===== config.mk =====
export PLATFORM = asap7
export DESIGN_NAME = cabac_neighbour_buf_1p_flat
export DESIGN_NICKNAME = d
export VERILOG_FILES = /design/src/rtl/cabac_neighbour_buf_1p_if.sv /design/src/rtl/cabac_neighbour_buf_1p.sv /design/src/flat_wrapper.sv
export SDC_FILE = /design/constraint.sdc
export NUM_CORES = 1
export LEC_CHECK = 0
export BUFFER_PORTS_ARGS = -buffer_cell BUFx2_ASAP7_75t_R
export CELL_PAD_IN_SITES_DETAIL_PLACEMENT = 0
export CELL_PAD_IN_SITES_GLOBAL_PLACEMENT = 1
export CORE_MARGIN = 1
export CORE_UTILIZATION = 30
export CORNER = BC
export CTS_CLUSTER_DIAMETER = 15
export DETAILED_ROUTE_END_ITERATION = 10
export PLACE_DENSITY = 0.52
export SKIP_LAST_GASP = 1
export SLEW_MARGIN = 25
export SYNTH_ARGS = -nofsm -noshare
export SYNTH_HDL_FRONTEND = slang
export SYNTH_SLANG_ARGS = --single-unit
export TNS_END_PERCENT = 50

===== constraint.sdc =====
# times in ps, capacitances in fF
create_clock -name clk -period 605 [get_ports clk]
set_input_delay 30.25 -clock clk [delete_from_list [all_inputs] [get_ports clk]]
set_output_delay 30.25 -clock clk [all_outputs]
set_load 0.5 [all_outputs]

===== src/rtl/cabac_neighbour_buf_1p_if.sv =====
// Bus bundle for the CABAC neighbour line buffer.
// master: context-selection / neighbour-write side (drives requests).
// slave : the buffer itself (drives read data, handshake and clear status).
// Signals: clr_start/clr_busy/clr_done  clear sequencer control and status
//          r_en/r_addr/r_data/r_valid   read request and registered response
//          w_en/w_addr/w_data/w_rdy     write request, accepted on w_en && w_rdy
`ifndef PIC_X_WIDTH
`define PIC_X_WIDTH 4
`endif

interface cabac_neighbour_buf_1p_if #(
    parameter int DATA_W = 8,
    parameter int ADDR_W = `PIC_X_WIDTH
);
    logic              clr_start;
    logic              clr_busy;
    logic              clr_done;
    logic              r_en;
    logic [ADDR_W-1:0] r_addr;
    logic [DATA_W-1:0] r_data;
    logic              r_valid;
    logic              w_en;
    logic [ADDR_W-1:0] w_addr;
    logic [DATA_W-1:0] w_data;
    logic              w_rdy;

    modport master (
        output clr_start, r_en, r_addr, w_en, w_addr, w_data,
        input  clr_busy, clr_done, r_data, r_valid, w_rdy
    );

    modport slave (
        input  clr_start, r_en, r_addr, w_en, w_addr, w_data,
        output clr_busy, clr_done, r_data, r_valid, w_rdy
    );
endinterface


===== src/rtl/cabac_neighbour_buf_1p.sv =====
// Single-port neighbour line buffer for the CABAC encoder.
// One DATA_W-bit context word per horizontal position. Reads own the RAM port;
// writes that lose arbitration park in a one-entry pending buffer and drain on
// the next cycle without a read. A clear sequencer writes INIT_VAL to every
// entry, one per cycle, after a clr_start pulse.
// Ports:
//   clk, rst_n    clock, synchronous active-low reset
//   bus (slave)   read/write/clear handshake bundle
//   dbg_clear     1 while the FSM is in CLEAR
//   dbg_pend_vld  1 while the pending write buffer holds an entry
// Handshake: a read is accepted on every cycle r_en is high outside CLEAR and
// answers with a one-cycle r_valid pulse the next cycle; a write is accepted
// exactly when w_en && w_rdy (out-of-range writes are accepted and dropped).
`ifndef PIC_X_WIDTH
`define PIC_X_WIDTH 4
`endif

module cabac_neighbour_buf_1p #(
    parameter int                DATA_W   = 8,
    parameter int                ADDR_W   = `PIC_X_WIDTH,
    parameter int                DEPTH    = 1 << ADDR_W,
    parameter logic [DATA_W-1:0] INIT_VAL = '0
) (
    input  logic                    clk,
    input  logic                    rst_n,
    cabac_neighbour_buf_1p_if.slave bus,
    output logic                    dbg_clear,
    output logic                    dbg_pend_vld
);
    typedef enum logic {IDLE, CLEAR} state_t;

    localparam logic [ADDR_W-1:0] LAST      = ADDR_W'(DEPTH - 1);
    localparam logic [ADDR_W:0]   DEPTH_EXT = (ADDR_W + 1)'(DEPTH);

    state_t            state, state_nxt;
    logic [ADDR_W-1:0] cnt, cnt_nxt;

    logic [DATA_W-1:0] mem [0:DEPTH-1];

    logic              pend_vld;
    logic [ADDR_W-1:0] pend_addr;
    logic [DATA_W-1:0] pend_data;

    logic              idle, w_in_range, r_in_range;
    logic              w_take, rd_take, drain, direct, pend_load, clr_last;
    logic              ram_we;
    logic [ADDR_W-1:0] ram_waddr;
    logic [DATA_W-1:0] ram_wdata;
    logic [DATA_W-1:0] rd_src;

    assign idle       = (state == IDLE);
    assign w_in_range = ({1'b0, bus.w_addr} < DEPTH_EXT);
    assign r_in_range = ({1'b0, bus.r_addr} < DEPTH_EXT);

    assign bus.clr_busy = ~idle;
    assign bus.w_rdy    = idle & ~(pend_vld & bus.r_en);
    assign dbg_clear    = ~idle;
    assign dbg_pend_vld = pend_vld;

    always_comb begin
        state_nxt    = state;
        cnt_nxt      = cnt;
        bus.clr_done = 1'b0;
        ram_we       = 1'b0;
        ram_waddr    = bus.w_addr;
        ram_wdata    = bus.w_data;
        rd_src       = INIT_VAL;

        // Port arbitration: read, then pending drain, then direct write.
        w_take    = bus.w_en & bus.w_rdy & w_in_range;
        rd_take   = idle & bus.r_en;
        drain     = idle & ~bus.r_en & pend_vld;
        direct    = idle & ~bus.r_en & ~pend_vld & w_take;
        // Port busy this cycle: park the write (replacing a draining entry).
        pend_load = w_take & (bus.r_en | pend_vld);
        clr_last  = ~idle & (cnt == LAST);

        if (bus.clr_start) begin
            state_nxt = CLEAR;
            cnt_nxt   = '0;
        end else if (clr_last) begin
            state_nxt    = IDLE;
            cnt_nxt      = '0;
            bus.clr_done = 1'b1;
        end else if (!idle) begin
            cnt_nxt = cnt + ADDR_W'(1);
        end

        if (!idle) begin
            ram_we    = 1'b1;
            ram_waddr = cnt;
            ram_wdata = INIT_VAL;
        end else if (drain) begin
            ram_we    = 1'b1;
            ram_waddr = pend_addr;
            ram_wdata = pend_data;
        end else if (direct) begin
            ram_we = 1'b1;
        end

        // Newest copy wins: same-cycle write, then pending entry, then array.
        if (!r_in_range)
            rd_src = INIT_VAL;
        else if (w_take && (bus.w_addr == bus.r_addr))
            rd_src = bus.w_data;
        else if (pend_vld && (pend_addr == bus.r_addr))
            rd_src = pend_data;
        else
            rd_src = mem[bus.r_addr];
    end

    always_ff @(posedge clk) begin
        if (!rst_n) begin
            state <= IDLE;
            cnt   <= '0;
        end else begin
            state <= state_nxt;
            cnt   <= cnt_nxt;
        end
    end

    always_ff @(posedge clk) begin
        if (!rst_n || bus.clr_start) begin
            pend_vld <= 1'b0;
        end else if (pend_load) begin
            pend_vld  <= 1'b1;
            pend_addr <= bus.w_addr;
            pend_data <= bus.w_data;
        end else if (drain) begin
            pend_vld <= 1'b0;
        end
    end

    always_ff @(posedge clk) begin
        if (!rst_n) begin
            bus.r_data  <= '0;
            bus.r_valid <= 1'b0;
        end else begin
            bus.r_valid <= rd_take;
            if (rd_take)
                bus.r_data <= rd_src;
        end
    end

    // Array contents survive reset, but no write lands on a reset edge.
    always_ff @(posedge clk) begin
        if (rst_n && ram_we)
            mem[ram_waddr] <= ram_wdata;
    end
endmodule


===== src/flat_wrapper.sv =====
// flat-port wrapper written by rule: the top's interface ports become plain ports
module cabac_neighbour_buf_1p_flat 
#(
    parameter int                DATA_W   = 8,
    parameter int                ADDR_W   = `PIC_X_WIDTH,
    parameter int                DEPTH    = 1 << ADDR_W,
    parameter logic [DATA_W-1:0] INIT_VAL = '0
)
  (clk, rst_n, dbg_clear, dbg_pend_vld, bus_clr_start, bus_r_en, bus_r_addr, bus_w_en, bus_w_addr, bus_w_data, bus_clr_busy, bus_clr_done, bus_r_data, bus_r_valid, bus_w_rdy);
  cabac_neighbour_buf_1p_if #(.DATA_W(DATA_W), .ADDR_W(ADDR_W)) bus_i ();
  input  logic clk;
  input  logic rst_n;
  output logic dbg_clear;
  output logic dbg_pend_vld;
  input wire logic [$bits(bus_i.clr_start)-1:0] bus_clr_start;
  input wire logic [$bits(bus_i.r_en)-1:0] bus_r_en;
  input wire logic [$bits(bus_i.r_addr)-1:0] bus_r_addr;
  input wire logic [$bits(bus_i.w_en)-1:0] bus_w_en;
  input wire logic [$bits(bus_i.w_addr)-1:0] bus_w_addr;
  input wire logic [$bits(bus_i.w_data)-1:0] bus_w_data;
  output wire logic [$bits(bus_i.clr_busy)-1:0] bus_clr_busy;
  output wire logic [$bits(bus_i.clr_done)-1:0] bus_clr_done;
  output wire logic [$bits(bus_i.r_data)-1:0] bus_r_data;
  output wire logic [$bits(bus_i.r_valid)-1:0] bus_r_valid;
  output wire logic [$bits(bus_i.w_rdy)-1:0] bus_w_rdy;
  assign bus_i.clr_start = bus_clr_start;
  assign bus_i.r_en = bus_r_en;
  assign bus_i.r_addr = bus_r_addr;
  assign bus_i.w_en = bus_w_en;
  assign bus_i.w_addr = bus_w_addr;
  assign bus_i.w_data = bus_w_data;
  assign bus_clr_busy = bus_i.clr_busy;
  assign bus_clr_done = bus_i.clr_done;
  assign bus_r_data = bus_i.r_data;
  assign bus_r_valid = bus_i.r_valid;
  assign bus_w_rdy = bus_i.w_rdy;
  cabac_neighbour_buf_1p #(.DATA_W(DATA_W), .ADDR_W(ADDR_W), .DEPTH(DEPTH), .INIT_VAL(INIT_VAL)) u_core (.clk(clk), .rst_n(rst_n), .bus(bus_i), .dbg_clear(dbg_clear), .dbg_pend_vld(dbg_pend_vld));
endmodule

**Word-level counts from Yosys, hierarchy flattened**

Memories as Yosys holds them, arrays and structs flattened.
Cells that the tools add are included.

- Reduce and logical (&&, ||, !) cells: 9
- Bitwise gates (word level): 17
- Multiplexer cells: 17
- Add/subtract/negate cells: 1
- Eq/ne operators: 3

Operators with widths:

| kind | number |
|---|---|
| $mux W8 | 4 |
| $mux W1 | 11 |
| $and A1 B1 Y1 | 10 |
| $eq A4 B4 Y1 | 2 |
| $mux W4 | 2 |
| $not A1 Y1 | 6 |
| $add A4 B1 Y4 const B | 1 |
| $eq A4 B4 Y1 const B | 1 |
| $reduce_bool A2 Y1 | 2 |
| $logic_and A1 B1 Y1 | 3 |
| $reduce_or A3 Y1 | 1 |
| $reduce_and A2 Y1 | 1 |
| $logic_not A1 Y1 | 1 |
| $logic_or A1 B1 Y1 | 1 |
| $or A1 B1 Y1 | 1 |

- Memories kept: 1
- Bits in writable memories: 128
- Logic and storage cells: 55
- Bits in registers: 27

Memories:

| memory | words | width | rd ports | clocked after Yosys merged registers in | write ports | line | source |
|---|---|---|---|---|---|---|---|
| u_core.mem | 16 | 8 | 1 | 0 | 1 | cabac_neighbour_buf_1p.sv:38 | `logic [DATA_W-1:0] mem [0:DEPTH-1];` |

**Depth between registers and ports, before layout**

Gate-level depths: netlist of run 1.

- Depth after elaboration: 11
- Depth in mapped cells: 11
- Mapped depth without buffers: 6

**Worst setup path before layout of run 1**

No wires, ideal clock.

- Kind: register -> register
- Start: reg u_core.pend_vld (netlist: u_core.dbg_pend_vld)
- End: mem u_core.mem[9][7]
- Setup slack: 355.6 ps
- Clock period less this slack: 249.4 ps
- Data required time: 589.9 ps
- Arrival: 234.3 ps
- Stages on the path, launching flop included: 12
- Cell sequence: DFFHQNx1 BUFx6f OR2x2 BUFx6f OA211x2 AO21x1 BUFx6f OR5x1 BUFx6f BUFx12f NAND2x1 OA21x2

- Word-level cells in the longest chain between the ends: 11

RTL lines:

| element | line | source |
|---|---|---|
| from (decl) | cabac_neighbour_buf_1p.sv:40 | `logic pend_vld;` |
| from (signal assigned) | cabac_neighbour_buf_1p.sv:124 | `pend_vld <= 1'b0;` |
| from (signal assigned) | cabac_neighbour_buf_1p.sv:126 | `pend_vld <= 1'b1;` |
| from (signal assigned) | cabac_neighbour_buf_1p.sv:130 | `pend_vld <= 1'b0;` |
| $and A1 B1 Y1 | cabac_neighbour_buf_1p.sv:56 | `assign bus.w_rdy = idle & ~(pend_vld & bus.r_en);` |
| $not A1 Y1 | cabac_neighbour_buf_1p.sv:56 |  |
| $and A1 B1 Y1 | cabac_neighbour_buf_1p.sv:56 |  |
| $and A1 B1 Y1 | cabac_neighbour_buf_1p.sv:70 | `w_take = bus.w_en & bus.w_rdy & w_in_range;` |
| $and A1 B1 Y1 | cabac_neighbour_buf_1p.sv:73 | `direct = idle & ~bus.r_en & ~pend_vld & w_take;` |
| $mux W1 | cabac_neighbour_buf_1p.sv:97 | `end else if (direct) begin` |
| $mux W1 | cabac_neighbour_buf_1p.sv:93 | `end else if (drain) begin` |
| $mux W1 | cabac_neighbour_buf_1p.sv:89 | `if (!idle) begin` |
| $logic_and A1 B1 Y1 | cabac_neighbour_buf_1p.sv:147 | `if (rst_n && ram_we)` |
| $mux W1 | cabac_neighbour_buf_1p.sv:147 |  |
| $mux W1 (not written as such) | cabac_neighbour_buf_1p.sv:148 | `mem[ram_waddr] <= ram_wdata;` |
| to (decl) | cabac_neighbour_buf_1p.sv:38 |  |

Parallel ways exist; a longest one is shown, timed or not.

**Worst setup path after layout of run 1**

- Start: reg u_core.pend_vld (netlist: u_core.dbg_pend_vld)
- End: mem u_core.mem[14][2]

Same word-level chain as after synthesis.

==> metrics, run 1 <==
top cells by area, synth=DFFHQNx1 40%, NAND2x1 13%, OA21x2 11%, OA211x2 6.0%, AO21x1 5.0%; DRT Pass-1 Iters=3; IO Count=35; clk_skew=between 4 and 5 ps; post-synthesis register bit count=155; GR Overflow Total=0; clock buffer count from CTS=17; R2R depth=6; top-count cell post-synth=NAND2x1; Hold Crit Depth=3; DP Wirelength=1730 µm; Main synth FF type=DFFHQNx1; Total Nets Final=between 900 and 1,000; Worst Path Arrival=376 ps; Chip Height=21.5 µm; setup bufs post-CTS=0; Seq/Total Area, Yosys=0.396; Die Span X=21.5 µm; Power Density=13,200 mW/mm²; I/O Buffers=34; Slew HR=0.371; reg2reg start=u_core.dbg_pend_vld$_SDFFE_PP0P_; CTS tree=done; DRC Markers=0; synthesis-to-finish area growth=6.45%; # rows=71; WS Path Type=reg2reg; R2R Setup Slk=284 ps; core area=373 µm²; RSZ-0062 raised after global routing=no; Clock Path Buffers=2; Final Max Tran Viols=0; status=completed; Hold Crit Endpoint=u_core.dbg_pend_vld$_SDFFE_PP0P_; post-route clock period utilization=0.531; Die ar.=~460 µm²; clock sinks=155; Slew @ Worst Pin=201 ps; Clock transition at path regs=14 ps; ys async rst share=0; GRT Total Usage=0.0725; ANT cells=0; IR Drop Worst-Case VDD=between 0.002 and 0.003 V; Synth Instances=886; crit-path cells=OR2x2 -> OA211x2 -> AO21x1 -> OR5x1 -> NAND2x1 -> OA21x2; Final setup viols=0; CP max stage delay=79 ps; final antenna-violating net count=0; max_cap viols=0; Crit. End Element=flop; share of layout cells above drive strength 1=0.357; Leak=0.0742 µW; global placement routability congestion=0.543; first-pass GRT wire length=slightly above 4000 µm; worst hold path startpoint=bus_r_en; syn avg cell area=0.129 µm²; Final Instance Area=122 µm²; setup TNS=0 ps; setup ws final=between 200 and 300 ps; vias in the first global route=6,588; Ys Warns=1; worst min path class=in2reg; post-DR vias/cell=7.34; routed via count=around 7,700; Crit Path Max Fanout=19; Crit-path slowest cell=OR5x1; post-synth top area share=0.396; Clk Tree Root Cell=BUFx4; Setup WS pre-CTS=278 ps; most common library cells after synthesis=168 x NAND2x1, 155 x DFFHQNx1, 125 x OA21x2; Synth cell types=30; syn_nets=907; DP Area=about 110 µm²; Setup crit start kind=flop; post-detailed-routing wire length=2740 µm; Initial Util=0.306; placed cells=990; fmax=3.11 GHz; final non-filler cell total=1,052; worst-skew pair later-pin latency=between 60 and 70 ps; Crit Reg-Reg Endpoint=u_core.mem[14][2]$_DFFE_PP_; DR iter-0 viols=146; largest net degree at the start of global routing=76; required time of the critical path=approximately 660 ps; CTS H-tree lvls=4; Final Hold Fails=0; post-DR wirelength/cell=2.61 µm; Min Clock Period, post-route=about 320 ps; Mapped Area=~110 µm²; Yosys top cell by area=DFFHQNx1
[power breakdown]
part / switching (µW) / internal, µW
registers: 107 / 627
logic: 158 / 262
clock network: 171 / 282
[how the worst max path moves through the flow]
stage                                           from                                 to  slack [ps]
finish              u_core.dbg_pend_vld$_SDFFE_PP0P_        u_core.mem[14][2]$_DFFE_PP_         284
CTS                 u_core.dbg_pend_vld$_SDFFE_PP0P_        u_core.mem[14][3]$_DFFE_PP_         287
global placement                       bus_r_addr[0]  u_core.bus.r_data[6]$_SDFFE_PN0P_         275
detailed placement                     bus_r_addr[0]  u_core.bus.r_data[0]$_SDFFE_PN0P_         278
floorplan           u_core.dbg_pend_vld$_SDFFE_PP0P_         u_core.mem[9][7]$_DFFE_PP_         356
global route               u_core.state$_SDFFE_PN0P_        u_core.mem[10][3]$_DFFE_PP_         272
[flip-flops by register name, summed over array words and instances, names as in the netlist]
signal	cells
u_core.mem	128
u_core.bus.r_data	8
u_core.pend_data	8
u_core.cnt	4
u_core.pend_addr	4
u_core.bus.r_valid	1
u_core.dbg_pend_vld	1
u_core.state	1
[cell families after synthesis]
kind of cell,Yosys count,share of synthesized area
and+or+nand+nor,297,0.237
AOI/OAI and AO/OA,279,0.256
DFF,155,0.396
xor gates and xnor gates,9,0.0126
buffers and inverters,146,0.0986
[final cells by class]
| type | instances | area [µm²] |
|---|---|---|
| inverters | 73 | 3.22 |
| flip-flops and latches | 155 | 45.2 |
| multi-input cells | 585 | 57.8 |
| clock buffers | 25 | 5.82 |
| well taps | 142 | 4.14 |
| clock inverters | 7 | 0.685 |
| repair buffers | 65 | 4.75 |
| fillers | 1821 | 251 |
[worst max-delay path: cells and delay by family (launching register included)]
kind	cells	cell delay [ps]
simple gates	3	146
compound gates	3	90
flops	1	62
[through the flow]
stage / utilization / hold slack [ps] / power, µW
CTS: 0.326 / 2.18 / 1620
finish: 0.326 / 5.66 / 1610
global route: 0.326 / 2.99 / 1660
global placement: 0.303 / 44.2 / 1160
floorplan: - / 30.3 / 1120
detailed placement: 0.303 / 44.4 / 1160
[routing by layer]
layer,share of wire,GRT usage,vias up,wire [µm]
M2,0.48,0.188,4420,1330
M6,0,0,0,0
M5,0.010,0.0125,0,28
M7,0,0,-,0
M1,-,-,3008,-
M4,0.050,0.0183,28,137
M3,0.46,0.135,266,1250
[timing repair]
item                                   4_1_cts  5_1_grt
gates resized for setup                      0        0
endpoints found under the hold margin       24        0
hold buffers                                30        0
[cells in the final DEF, fill, tap and decap left out, types with 3 or more instances in the layout]
cell type / count
NAND2x1: 168
OAI21x1: 9
XNOR2x2: 4
INVx1: 71
BUFx24: 5
BUFx2: 66
AOI221x1: 4
OR3x1: 23
OA21x2: 125
BUFx10: 16
DFFHQNx1: 155
OR5x1: 17
AND2x2: 29
AOI21x1: 11
AND3x1: 10
OR4x1: 4
AO32x1: 5
OA211x2: 59
NOR2x1: 38
INVx5: 3
AO21x1: 65
XOR2x2: 5
No activity file was read; power rests on OpenSTA's default activity.
==> run 2: changes to the inputs <==
Settings changed: PLACE_DENSITY 0.52 to 0.54.
Clock period 605 ps to 280 ps, I/O delays scaled along.
==> run 2 against run 1 <==
Compared with the run above: sequential power grew 120%; wire length grew 0.29%; largest cell class unchanged; clock skew grew 0.27 ps; critical path type unchanged.
==> metrics, run 2 (synthesized netlist as in run 1, its figures left out) <==
status=completed (unchanged); worst-skew pair later-pin latency=65 ps (about the same); post-CTS sizing=0 (unchanged); ANT cells=0 (unchanged); Largest Register=u_core.mem (unchanged); Initial Util=0.306 (unchanged); required time of the critical path=336 ps (was 660 ps); Slew HR=0.677 (was 0.371); worst min path class=in2reg (unchanged); final non-filler cell total=1,102 (was 1,052); RSZ-0062 raised after global routing=no (unchanged); DP Wirelength=1790 µm (was 1730 µm); M3 wire length=1360 µm (was 1250 µm); fmax=4.07 GHz (was 3.11 GHz); # rows=71 (unchanged); Die ar.=463 µm² (unchanged); share of layout cells above drive strength 1=0.391 (was 0.357); most frequent cells in the layout=168 x NAND2x1, 155 x DFFHQNx1, 125 x OA21x2, 89 x BUFx2, 71 x INVx1 (was 168 x NAND2x1, 155 x DFFHQNx1, 125 x OA21x2, 71 x INVx1, 66 x BUFx2); Final Hold Fails=0 (unchanged); clock sinks=155 (unchanged); WS Path Type=reg2reg (unchanged); post-detailed-routing wire length=2750 µm (was 2740 µm); DRT Pass-1 Iters=3 (unchanged); DP Area=115 µm² (was 113 µm²); filler cell count=1,812 (was 1,821); IR Drop Worst-Case VDD=0.00567 V (was 0.00292 V); Leak=0.0779 µW (was 0.0742 µW); top flop regs=u_core.mem x128, u_core.bus.r_data x8, u_core.pend_data x8 (unchanged); core area=373 µm² (unchanged); clock buffer count from CTS=17 (unchanged); Crit. End Element=flop (unchanged); final antenna-violating net count=0 (unchanged); Power Density=27,400 mW/mm² (was 13,200 mW/mm²); Final setup viols=0 (unchanged); post-DR vias/cell=7.08 (was 7.34); Clock transition at path regs=13 ps (was 14 ps); largest net degree at the start of global routing=55 (was 76); placed cells=1,016 (was 990); Final Max Tran Viols=0 (unchanged); setup TNS=0 ps (unchanged); Clk Tree Root Cell=BUFx4 (unchanged); Clock Path Buffers=2 (unchanged); max reg flops=128 (unchanged); Setup crit start kind=flop (unchanged); max_cap viols=0 (unchanged); global placement routability congestion=0.543 (about the same); I/O Buffers=34 (unchanged); CTS tree=done (unchanged); IO Count=35 (unchanged); clk_skew=4.85 ps (was 4.58 ps); GR Overflow Total=0 (unchanged); Worst Path Arrival=301 ps (was 376 ps); Chip Height=21.5 µm (unchanged); Final Instance Area=125 µm² (was 122 µm²); Die Span X=21.5 µm (unchanged); Crit Path Max Fanout=16 (was 19); Slew @ Worst Pin=103 ps (was 201 ps); vias in the first global route=6,901 (was 6,588); post-route clock period utilization=0.877 (was 0.531); routed via count=7,802 (was 7,722); Fin Hold WS=3.99 ps (was 5.66 ps); synthesis-to-finish area growth=9.57% (was 6.45%); GRT Total Usage=0.0730 (was 0.0725); post-DR wirelength/cell=2.50 µm (was 2.61 µm); final core occ=0.336 (was 0.326); M2 WL=1230 µm (was 1330 µm); first-pass GRT wire length=4050 µm (was 4020 µm); CTS H-tree lvls=4 (unchanged); commonest non-fill, non-tap cell in the layout=NAND2x1 (unchanged); Total Nets Final=968 (was 918); DR iter-0 viols=133 (was 146); Min Clock Period, post-route=246 ps (was 321 ps); DRC Markers=0 (unchanged); M4 wire len=123 µm (was 137 µm)
[run 2: cell type report]
class | count | area (µm²) | share of cell area
inverter | 73 | 3.22 | 0.0257
tap | 142 | 4.14 | 0.0331
timing repair buffer | 115 | 8.89 | 0.0711
multi-input combinational | 585 | 57.8 | 0.461
sequential | 155 | 45.2 | 0.361
clock buffer | 23 | 5.10 | 0.0408
clock inverter | 9 | 0.831 | 0.00664
[run 2: worst max-delay path: stages (launching register included)]
cell      delay [ps]
DFFHQNx1          43
BUFx3             23
INVx2             13
OAI21x1           11
AO21x1            40
OR5x1             41
BUFx3             25
NAND2x1           13
OA21x2            17
[run 2: final timing paths]
path | depth (start not counted) | startpoint | slack, ps | to
setup reg to reg | 8 | u_core.dbg_pend_vld$_SDFFE_PP0P_ | 34 | u_core.mem[10][4]$_DFFE_PP_
hold reg to reg | 2 | u_core.mem[11][5]$_DFFE_PP_ | 44 | u_core.mem[11][5]$_DFFE_PP_
setup / recovery | 8 | u_core.dbg_pend_vld$_SDFFE_PP0P_ | 34 | u_core.mem[10][4]$_DFFE_PP_
hold / removal | 5 | bus_w_data[6] | 4 | u_core.pend_data[6]$_DFFE_PP_
[run 2: where the power goes]
part / switching (µW) / total (µW) / internal (µW)
Sequential: 229 / 1590 / 1360
Clock: 367 / 905 / 538
Combinational: 352 / 939 / 587
[run 2: timing repair]
action / 4_1_cts / 5_1_grt
setup buffers: 0 / 0
hold buffers: 54 / 0
hold endpoints to repair: 27 / 0
[run 2: stage by stage]
step / worst slack (ps) / power, µW
after CTS: 36.4 / 3450
after floorplan: 30.6 / 2430
after detailed placement: 35.5 / 2520
after global routing: 25.6 / 3530
after global placement: 35.1 / 2520
final: 34.4 / 3430
[run 2: layer usage]
layer	up-vias	track usage	share of wire
M1	3108	-	-
M5	0	0.0146	0.011
M3	219	0.150	0.50
M7	-	0	0
M6	0	0	0
M2	4452	0.173	0.45
M4	23	0.0155	0.045
==> run 3: changes to the inputs <==
Settings changed: PLACE_DENSITY 0.54 to unset, PLACE_DENSITY_LB_ADDON set to 0.15.
==> run 3 against run 2 <==
Compared with the run above: maximum frequency decreased by 1.3%; clock power up 3.8%; register-to-register slack lost 3 ps; utilization grew 0.43 points; sequential share of layout area down 0.46 points; sequential power barely moved; design area increased by 1.3%; global-route usage rose by 0.13 points.
==> metrics, run 3 (synthesized netlist as in run 1, its figures left out) <==
multi-input logic area=57.8 µm² (unchanged); cell-internal power=2500 µW (was 2480 µW); Leak=0.0789 µW (was 0.0779 µW); Reg power frac=0.458 (was 0.462); R2R depth=8 (unchanged); core area=373 µm² (unchanged); Clock Path Buffers=2 (unchanged); max_cap viols=0 (unchanged); commonest non-fill, non-tap cell in the layout=NAND2x1 (unchanged); required time of the critical path=335 ps (was 336 ps); max reg flops=128 (unchanged); Worst Path Arrival=303 ps (was 301 ps); reg2reg start=u_core.dbg_pend_vld$_SDFFE_PP0P_ (unchanged); largest net degree at the start of global routing=48 (was 55); final antenna-violating net count=0 (unchanged); clk_skew=5.44 ps (was 4.85 ps); post-CTS sizing=0 (unchanged); Crit Path Max Fanout=16 (unchanged); CTS tree=done (unchanged); filler cell count=1,813 (was 1,812); Largest Register=u_core.mem (unchanged); post-DR wirelength/cell=2.51 µm (was 2.50 µm); worst min path class=in2reg (unchanged); register area=45.2 µm² (unchanged); routed via count=7,883 (was 7,802); IR Drop Worst-Case VDD=0.00622 V (was 0.00567 V); status=completed (unchanged); Initial Util=0.306 (unchanged); Min Clock Period, post-route=249 ps (was 246 ps); DR iter-0 viols=99 (was 133); Chip Height=21.5 µm (unchanged); Setup crit start kind=flop (unchanged); post-DR vias/cell=7.10 (was 7.08); IO Count=35 (unchanged); GR Overflow Total=0 (unchanged); Slew HR=0.722 (was 0.677); clock sinks=155 (unchanged); synthesis-to-finish area growth=11.0% (was 9.57%); Fin Hold WS=3.28 ps (was 3.99 ps); Power Density=27,300 mW/mm² (was 27,400 mW/mm²); worst hold path startpoint=bus_w_data[3] (was bus_w_data[6]); R2R Setup Slk=31 ps (was 34 ps); Slew @ Worst Pin=88.9 ps (was 103 ps); post-detailed-routing wire length=2780 µm (was 2750 µm); DRT Pass-1 Iters=4 (was 3); I/O Buffers=34 (unchanged); Crit Reg-Reg Endpoint=u_core.mem[15][7]$_DFFE_PP_ (was u_core.mem[10][4]$_DFFE_PP_); Final setup viols=0 (unchanged); clock buffer count from CTS=17 (unchanged); setup bufs post-CTS=0 (unchanged); # rows=71 (unchanged); Final Max Tran Viols=0 (unchanged); DRC Markers=0 (unchanged); WS Path Type=reg2reg (unchanged); P_sw=963 µW (was 948 µW); Crit. End Element=flop (unchanged); share of layout cells above drive strength 1=0.396 (was 0.391); post-route clock period utilization=0.888 (was 0.877); Post-CTS Hold Buffers=57 (was 54); Logic pwr share=0.271 (was 0.274); Final Hold Fails=0 (unchanged); DP Wirelength=1840 µm (was 1790 µm); global placement routability congestion=0.547 (was 0.543); CTS H-tree lvls=4 (unchanged); Clock power frac=0.271 (was 0.264); top flop regs=u_core.mem x128, u_core.bus.r_data x8, u_core.pend_data x8 (unchanged); setup TNS=0 ps (unchanged); ANT cells=0 (unchanged); most frequent cells in the layout=168 x NAND2x1, 155 x DFFHQNx1, 125 x OA21x2, 93 x BUFx2, 71 x INVx1 (was 168 x NAND2x1, 155 x DFFHQNx1, 125 x OA21x2, 89 x BUFx2, 71 x INVx1); fmax=4.02 GHz (was 4.07 GHz); Die Span X=21.5 µm (unchanged); Hold Crit Endpoint=u_core.pend_data[3]$_DFFE_PP_ (was u_core.pend_data[6]$_DFFE_PP_); Die ar.=463 µm² (unchanged); Hold Crit Depth=5 (unchanged); Clk Tree Root Cell=BUFx4 (unchanged); Total Nets Final=976 (was 968); Clock transition at path regs=15 ps (was 13 ps); vias in the first global route=6,891 (was 6,901); GRT Total Usage=0.0743 (was 0.0730); first-pass GRT wire length=4140 µm (was 4050 µm); switch share=0.278 (was 0.277); worst-skew pair later-pin latency=66 ps (was 65 ps); RSZ-0062 raised after global routing=no (unchanged)
-- run 3: worst max path at each step --
stage / from / depth (start not counted) / slack, ps / to
after detailed placement: u_core.dbg_pend_vld$_SDFFE_PP0P_ / 8 / 34 / u_core.mem[15][4]$_DFFE_PP_
after global placement: u_core.dbg_pend_vld$_SDFFE_PP0P_ / 8 / 35 / u_core.mem[9][4]$_DFFE_PP_
after CTS: u_core.state$_SDFFE_PN0P_ / 5 / 34 / bus_clr_done
after global routing: u_core.dbg_pend_vld$_SDFFE_PP0P_ / 8 / 23 / u_core.mem[15][4]$_DFFE_PP_
after floorplan: u_core.dbg_pend_vld$_SDFFE_PP0P_ / 11 / 31 / u_core.mem[9][7]$_DFFE_PP_
final: u_core.dbg_pend_vld$_SDFFE_PP0P_ / 8 / 31 / u_core.mem[15][7]$_DFFE_PP_
-- run 3: layout make-up --
class / count / area share
multi-input cells: 585 / 0.456
inverters: 73 / 0.0254
flip-flops and latches: 155 / 0.357
clock buffers: 22 / 0.0406
repair buffers: 123 / 0.0760
clock inverters: 10 / 0.0131
well taps: 142 / 0.0327
-- run 3: worst max-delay path, stage by stage, from the launching register on --
cell and delay [ps]:
DFFHQNx1 40, BUFx3 22, OAI21x1 7, OA211x2 29, AO21x1 33, OR5x1 41
BUFx3 27, NAND2x1 13, OA21x2 17
-- run 3: layer usage --
metal | global-route usage | wire length (µm) | vias to the layer above
M3 | 0.144 | 1310 | 259
M7 | 0 | 0 | -
M5 | 0.0114 | 24 | 0
M6 | 0 | 0 | 0
M2 | 0.188 | 1320 | 4479
M4 | 0.0176 | 126 | 21
M1 | - | - | 3124
-- run 3: power groups by stage --
| stage | sequential [µW] | clock [µW] | combinational [µW] |
|---|---|---|---|
| CTS | 1590 | 953 | 942 |
| detailed placement | 1610 | 0 | 905 |
| finish | 1590 | 939 | 939 |
| global placement | 1620 | 0 | 902 |
| global route | 1600 | 978 | 990 |
| floorplan | 1600 | 0 | 834 |
-- run 3: stage by stage --
stage	area (µm²)	instances	power, µW	worst slack, ps	utilization
2_1_floorplan	114	886	2430	30.6	-
3_3_place_gp	116	1019	2520	35.3	0.310
3_5_place_dp	116	1019	2520	34.0	0.310
4_1_cts	127	1108	3480	34.1	0.340
5_1_grt	127	1110	3570	23.2	0.340
6_report	127	1110	3460	31.2	0.340
